$ cat config.mk
export PLATFORM = asap7
export DESIGN_NAME = ll_page_allocator
export DESIGN_NICKNAME = d
export VERILOG_FILES = /design/src/rtl/ll_page_allocator.sv
export SDC_FILE = /design/constraint.sdc
export NUM_CORES = 2
export LEC_CHECK = 0
export BUFFER_PORTS_ARGS = -buffer_cell BUFx2_ASAP7_75t_R
export CORE_ASPECT_RATIO = 1.2
export CORE_MARGIN = 1
export CORE_UTILIZATION = 50
export CORNER = BC
export CTS_BUF_LIST = BUFx8_ASAP7_75t_R
export DETAILED_ROUTE_END_ITERATION = 10
export PLACE_DENSITY = 0.72
export SLEW_MARGIN = 20
export SYNTH_ARGS = -nofsm -noshare
export SYNTH_HDL_FRONTEND = slang
export SYNTH_SLANG_ARGS = --single-unit
$ cat constraint.sdc
# times in ps, capacitances in fF
create_clock -name clk -period 290 [get_ports clk]
set_input_delay 0 -clock clk [delete_from_list [all_inputs] [get_ports clk]]
set_output_delay 0 -clock clk [all_outputs]
set_load 2 [all_outputs]
$ cat src/rtl/ll_page_allocator.sv
// Link-list page allocator: hands out free page numbers to requesting sources
// and takes freed pages back from sinks through a circular free-list RAM.
module ll_page_allocator #(
   parameter int lpsz    = 8,
   parameter int pages   = 256,
   parameter int sources = 4,
   parameter int sinks   = 4
) (
   input  logic                  clk,
   input  logic                  reset,
   input  logic [sources-1:0]    pgreq,
   output logic [sources-1:0]    pgack,
   output logic [sources-1:0]    lprq_srdy,
   input  logic [sources-1:0]    lprq_drdy,
   output logic [lpsz-1:0]       lprq_page,
   input  logic [sinks-1:0]      lprt_srdy,
   output logic [sinks-1:0]      lprt_drdy,
   input  logic [sinks*lpsz-1:0] lprt_page_list,
   output logic [lpsz:0]         free_count
);

   // Handshakes: a word moves on a clock edge where srdy and drdy are both high
   // for the same lane; srdy and its data hold steady until that edge.
   localparam int sw = (sources > 1) ? $clog2(sources) : 1;
   localparam int kw = (sinks > 1) ? $clog2(sinks) : 1;
   localparam logic [lpsz:0]      full      = (lpsz+1)'(pages);
   localparam logic [lpsz:0]      full_m1   = (lpsz+1)'(pages - 1);
   localparam logic [lpsz-1:0]    last_addr = lpsz'(pages - 1);
   localparam logic [sources-1:0] src_one   = sources'(1);

   typedef enum logic {INIT, RUN} state_t;

   state_t             state;
   logic [lpsz-1:0]    mem [pages];
   logic [lpsz-1:0]    rd_ptr;
   logic [lpsz-1:0]    wr_ptr;
   logic [sources-1:0] pending;
   logic [sw-1:0]      src_ptr;
   logic [kw-1:0]      sink_ptr;

   logic               src_found;
   logic [sw-1:0]      src_sel;
   logic [sw-1:0]      src_idx;
   logic               sink_found;
   logic [kw-1:0]      sink_sel;
   logic [kw-1:0]      sink_idx;
   logic               alloc;
   logic               push;
   logic               take;
   logic [lpsz-1:0]    reclaim_page;
   logic               mem_we;
   logic [lpsz-1:0]    mem_wd;

   function automatic logic [lpsz-1:0] bump(input logic [lpsz-1:0] p);
      return (p == last_addr) ? '0 : p + 1'b1;
   endfunction

   always_comb begin
      src_found = 1'b0;
      src_sel   = '0;
      src_idx   = '0;
      for (int j = 0; j < sources; j++) begin
         src_idx = sw'((int'(src_ptr) + j) % sources);
         if (!src_found && pending[src_idx]) begin
            src_found = 1'b1;
            src_sel   = src_idx;
         end
      end
   end

   // Reclaim grant is combinational so a sink can transfer in the cycle it asks.
   always_comb begin
      sink_found = 1'b0;
      sink_sel   = '0;
      sink_idx   = '0;
      lprt_drdy  = '0;
      if (state == RUN && free_count < full) begin
         for (int j = 0; j < sinks; j++) begin
            sink_idx = kw'((int'(sink_ptr) + j) % sinks);
            if (!sink_found && lprt_srdy[sink_idx]) begin
               sink_found = 1'b1;
               sink_sel   = sink_idx;
            end
         end
      end
      if (sink_found) lprt_drdy[sink_sel] = 1'b1;
   end

   assign alloc        = (state == RUN) && (lprq_srdy == '0) && (free_count != '0) && src_found;
   assign push         = |(lprt_srdy & lprt_drdy);
   assign take         = |(lprq_srdy & lprq_drdy);
   assign reclaim_page = lprt_page_list[int'(sink_sel)*lpsz +: lpsz];
   assign mem_we       = (state == INIT) || push;
   assign mem_wd       = (state == INIT) ? wr_ptr : reclaim_page;

   always_ff @(posedge clk) begin
      if (mem_we) mem[wr_ptr] <= mem_wd;
   end

   always_ff @(posedge clk) begin
      if (reset) begin
         state      <= INIT;
         pgack      <= '0;
         lprq_srdy  <= '0;
         lprq_page  <= '0;
         free_count <= '0;
         pending    <= '0;
         src_ptr    <= '0;
         sink_ptr   <= '0;
         rd_ptr     <= '0;
         wr_ptr     <= '0;
      end else begin
         // A request from a source that already has one in flight is dropped.
         pgack   <= pgreq & ~pending;
         pending <= (pending | pgreq) & ~(lprq_srdy & lprq_drdy);
         case (state)
            INIT: begin
               wr_ptr     <= bump(wr_ptr);
               free_count <= free_count + 1'b1;
               if (free_count == full_m1) state <= RUN;
            end
            RUN: begin
               if (take) lprq_srdy <= '0;
               if (alloc) begin
                  lprq_srdy <= src_one << src_sel;
                  lprq_page <= mem[rd_ptr];
                  rd_ptr    <= bump(rd_ptr);
                  src_ptr   <= sw'((int'(src_sel) + 1) % sources);
               end
               if (push) begin
                  wr_ptr   <= bump(wr_ptr);
                  sink_ptr <= kw'((int'(sink_sel) + 1) % sinks);
               end
               case ({alloc, push})
                  2'b10:   free_count <= free_count - 1'b1;
                  2'b01:   free_count <= free_count + 1'b1;
                  default: free_count <= free_count;
               endcase
            end
            default: state <= INIT;
         endcase
      end
   end

endmodule

== Word level (Yosys, flattened, before mapping) ==
Memories as Yosys holds them, arrays and structs flattened. A register that Yosys moved wholly into a read port is not among the register bits.
Index checks and enable logic that the tools add are counted.
Operators by class
  add/subtract/negate cells: 12
  magnitude comparators: 11
  eq/ne operators: 7
  shift-type cells: 2
  muxes and demuxes: 53
  bitwise gates (word level): 8
  reduce and logical (&&, ||, !) cells: 26
Operators by type and width (number)
  $pmux W9 S2: 2
  $mux W8: 4
  $shiftx A32 B6 Y8: 1
  $lt A2 B3 Y1 const B: 9
  $mux W1: 25
  $mux W2: 9
  $add A8 B1 Y8 const B: 2
  $and A4 B4 Y4: 4
  $bmux W1 S2: 8
  $eq A8 B8 Y1 const B: 2
  $pmux W8 S2: 1
  $mux W4: 3
  $logic_and A1 B1 Y1: 11
  $add A9 B1 Y9 const B: 1
  $eq A9 B8 Y1 const B: 1
  $lt A9 B9 Y1 const B: 1
  $reduce_bool A9 Y1: 1
  $sub A9 B1 Y9 const B: 1
  $add A2 B1 Y2 const B: 4
  $add A2 B2 Y2 const B: 4
  $not A4 Y4: 2
  $reduce_or A4 Y1: 2
  $logic_not A1 Y1: 6
  $reduce_and A2 Y1: 3
  12 further kinds: 12
Word-level totals
  flip-flop bits (word level): 42
  bits in writable memories: 2048
  bits of input ports: 46
  output and inout port bits: 29
  word-level logic and storage cells: 129
  memories: 1
Memories
  mem: words 256, bits a word 8, rd ports 1, clocked after Yosys merged registers in 1, wr ports 1, line 34  | logic [lpsz-1:0] mem [pages];

== Longest topological paths before layout ==
  depth in word-level cells: 26
  depth in mapped cells: 14
  mapped depth without buffers: 9

== Worst setup path after synthesis ==
OpenSTA, ideal clock, no wires.
  kind: register to register
  start: register rd_ptr[1]
  end: register lprq_page[0], read port of mem
  library setup time: 12.9 ps
  arrival time: 269.8 ps
  required time: 277.1 ps
  slack: 7.4 ps
  stages on the path, launching flop included: 12
  buffers on the path: 4
  period minus slack after synthesis: 282.6 ps
  path through: DFFHQNx1 BUFx6f BUFx3 BUFx3 BUFx2 OA211x2 OA33x2 OA211x2 OA211x2 AOI22x1 AND4x1 AOI211x1
RTL lines
  start, declared: line 35  | logic [lpsz-1:0] rd_ptr;
  start signal, assigned: line 127  | rd_ptr <= bump(rd_ptr);
  end, declared: line 15  | output logic [lpsz-1:0] lprq_page,

==> flow_summary_export.csv <==
group,metric,value,unit
critical_path,rrSetupSlack,-45,ps
min_path,min_path_type,"input port to flip-flop",
layout,utilization,54.9,%
layout,seqCellArea,612,µm²
clocking,clock_sinks,2098,
clocking,root_buffer,"BUFx8",
place,hpwlAfterDp,27400,µm
clocking,path_clk_slew,13,ps
clocking,cts_max_path_buffers,4,
synth,syn_area,0.00146,mm²
drt,vias,110845,
critical_path,arrival,431,ps
layout,drive_gt1_share,40.7,%
synth,yosysSeqAreaShare,41.9,%
floorplan,io_pins,75,
critical_path,worst_path_largest_cell_delay,56,ps
layout,synthToLayoutAreaGrowth,9.04,%
timing,setup_tns,-46863,ps
synth,yosys.area_share.simple,17.5,%
timing,worst_slack,-45.0,ps
layout,layout_common_cells,"NAND2x1 (2355), OA21x2 (2101), DFFHQNx1 (2094)",
global_route,grt_start_max_net_pins,58,
place,port_buffers,74,
critical_path,critical_path.cell_chain,"BUFx12f > BUFx12f > BUFx6f > NAND2x1 > OA211x2 > AO21x1 > OR5x1 > AND4x1 > OA211x2 > OA21x2 > AO221x1",
timing,min_period_over_period,116,%
drt,drtIter0Drc,2646,
critical_path,regToRegEndpoint,"lprq_page[1]",
clocking,tritoncts,"done",
critical_path,startpoint_type,"flip-flop",
layout,final_common_cell,"NAND2x1",
global_route,overflow,0,
drt,via_per_inst,8.74,
floorplan,coreArea,0.00290,mm²
drt,totalWireLength,41000,µm
critical_path,path_class,"flip-flop to flip-flop",
synth,synth_comb_area_leader,"compound AO/OA/AOI/OAI gates",
timing,fin_crit,335,ps
floorplan,die-height,61.2,µm
pwr,vdd_drop_max,0.00594,V
floorplan,initial_core_util,50.3,%
timing,slew_headroom,66.2,%
synth,synth-compound-area-share,30.9,%
pwr,p_leak,1330,nW
clocking,htreeDepth,4,
synth,syn_nets,11566,
layout,antenna_cells,0,
place,gp_congestion,0.620,
critical_path,cp_slowest_cell,"DFFHQNx3",
critical_path,crit_end,"lprq_page[1]",
timing,final_hold_viol_count,0,
synth,async_flop_share,0,%
synth,syn_inst,11520,
synth,synth_cell_type_count,41,
critical_path,ff2ff_path_depth,11,
synth,yosysWarnings,1,
global_route,grt_usage,14.8,%
critical_path,r2r_start,"rd_ptr[0]",
clocking,clock_latency,103,ps
timing,worstMarginPinSlew,108,ps
status,status,"finished, violations left",
drt,drtAntennaViolNets,0,
timing,maxSlewViolCount,0,
clocking,numCtsBuffers,231,
synth,synthFlopType,"DFFHQNx1",
timing,grt_setup_unrepaired,"yes",
timing,fmax,2990,MHz
critical_path,end_kind,"flip-flop",
global_route,grt_pass1_vias,94401,
global_route,grt_pass1_wl,58000,µm
timing,setup_viol_count_final,2029,
drt,drc,0,
synth,ys_seq_elements,2098,
drt,wire_per_inst,3.24,µm
critical_path,path_max_fanout,33,
pwr,power_density,13100,mW/mm²
timing,finClkSkew,10.3,ps
critical_path,cp_data_required_time,386,ps
synth,synth_area_per_cell,0.127,µm²
layout,multi_input_area,711,µm²
synth,yosys.area_share.xor_xnor,0.165,%
floorplan,die_x,51.3,µm
drt,dr.pass1.iters,7,
job,cap_violations,0,
layout,nFillCells,13773,
timing,hold_ws,15.6,ps
synth,synth_fa_ha_area_share,0,%
critical_path,crit_start,"rd_ptr[0]",
status,violations,"setup timing",
floorplan,rows,218,
floorplan,die_area,0.00314,mm²
layout,nets,12011,
==> synth_stat cells (16+ instances only) <==
cell	n	area share [%]
AO21x1	1137	6.8
INVx1	1066	3.2
DFFHQNx1	2098	42
NAND2x1	2358	14
BUFx6f	154	1.5
BUFx4f	20	0.16
OR3x1	112	0.67
AND4x1	16	0.11
BUFx3	151	0.90
BUFx2	748	3.7
OA33x2	44	0.44
OA21x2	2101	15
AND2x2	90	0.54
AND3x1	73	0.44
OR5x1	84	0.67
AO221x1	25	0.25
OA211x2	1012	8.1
NOR2x1	45	0.27
OR4x1	77	0.54
==> kinds of logic (layout without fill, tap and decap cells) <==
| kind of cell | count (synthesis) | count (layout) |
|---|---|---|
| buffers and inverters | 2143 | 2754 |
| xor gates and xnor gates | 15 | 15 |
| DFF | 2098 | 2098 |
| and+or+nand+nor | 2875 | 2875 |
| AOI/OAI and AO/OA | 4389 | 4389 |
==> per-layer routing <==
layer	share of wire (%)	GRT usage (%)	vias up	routed length (µm)
M1	-	-	39757	-
M2	32	32.9	61461	13200
M3	51	31.9	8678	20800
M4	14	4.16	925	5880
M5	2.9	2.78	22	1180
M6	0.041	0	2	17
M7	0	0	-	0
==> power by group <==
part | internal, W | switching, W
Combinational | 0.000596 | 0.000511
Clock | 0.00451 | 0.00400
Sequential | 0.0112 | 0.000106
Total | 0.0163 | 0.00462
==> stage by stage <==
stage	power (W)	cells	cell area [µm²]	setup slack [ps]
3_5_place_dp	0.0126	11938	1490	-48.1
2_1_floorplan	0.0124	11520	1460	7.36
5_1_grt	0.0213	12677	1590	-44.2
3_3_place_gp	0.0126	11938	1490	-47.4
4_1_cts	0.0208	12580	1570	-34.2
6_report	0.0209	12677	1590	-45.0
==> flip-flops by register name, summed over array words and instances (netlist names) <==
signal	flops
mem	2048
free_count	9
lprq_page	8
rd_ptr	8
wr_ptr	8
lprq_srdy	4
pending	4
pgack	4
sink_ptr	2
src_ptr	2
state	1
==> layout make-up <==
cell class / count / share of cell area [%]
Multi-Input combinational cell: 7279 / 44.6
Clock inverter: 114 / 0.351
Clock buffer: 285 / 3.13
Inverter: 1069 / 2.95
Timing Repair inverter: 1 / 0.00549
Sequential cell: 2098 / 38.4
Tap cell: 546 / 1.00
Timing Repair Buffer: 1285 / 9.50
==> critical path, delay by kind of cell (launching register included) <==
kind	cells	cell delay, ps
AOI/OAI and AO/OA	5	114
DFF	1	56
buffers and inverters	3	63
and+or+nand+nor	3	68
==> worst min-delay path by stage <==
stage / startpoint / end / slack, ps / cells past startpoint
floorplan: pgreq[0] / pgack[0] / 0.008 / 1
global placement: pgreq[0] / pgack[0] / 13 / 2
detailed placement: pgreq[1] / pgack[1] / 13 / 2
CTS: lprt_page_list[4] / mem[40][4] / 2 / 8
global route: lprt_page_list[5] / mem[45][5] / 9 / 9
finish: lprt_page_list[5] / mem[45][5] / 16 / 9
==> what timing repair did <==
action / CTS / global route
setup buffers: 46 / 79
hold buffers: 151 / 0
setup endpoints to repair: 1849 / 2050
endpoints found under the hold margin: 240 / 0
pin swaps: 14 / 36
gates cloned: 46 / 22
gates resized for setup: 199 / 175
Note: power is estimated with default switching activity, not from simulation.
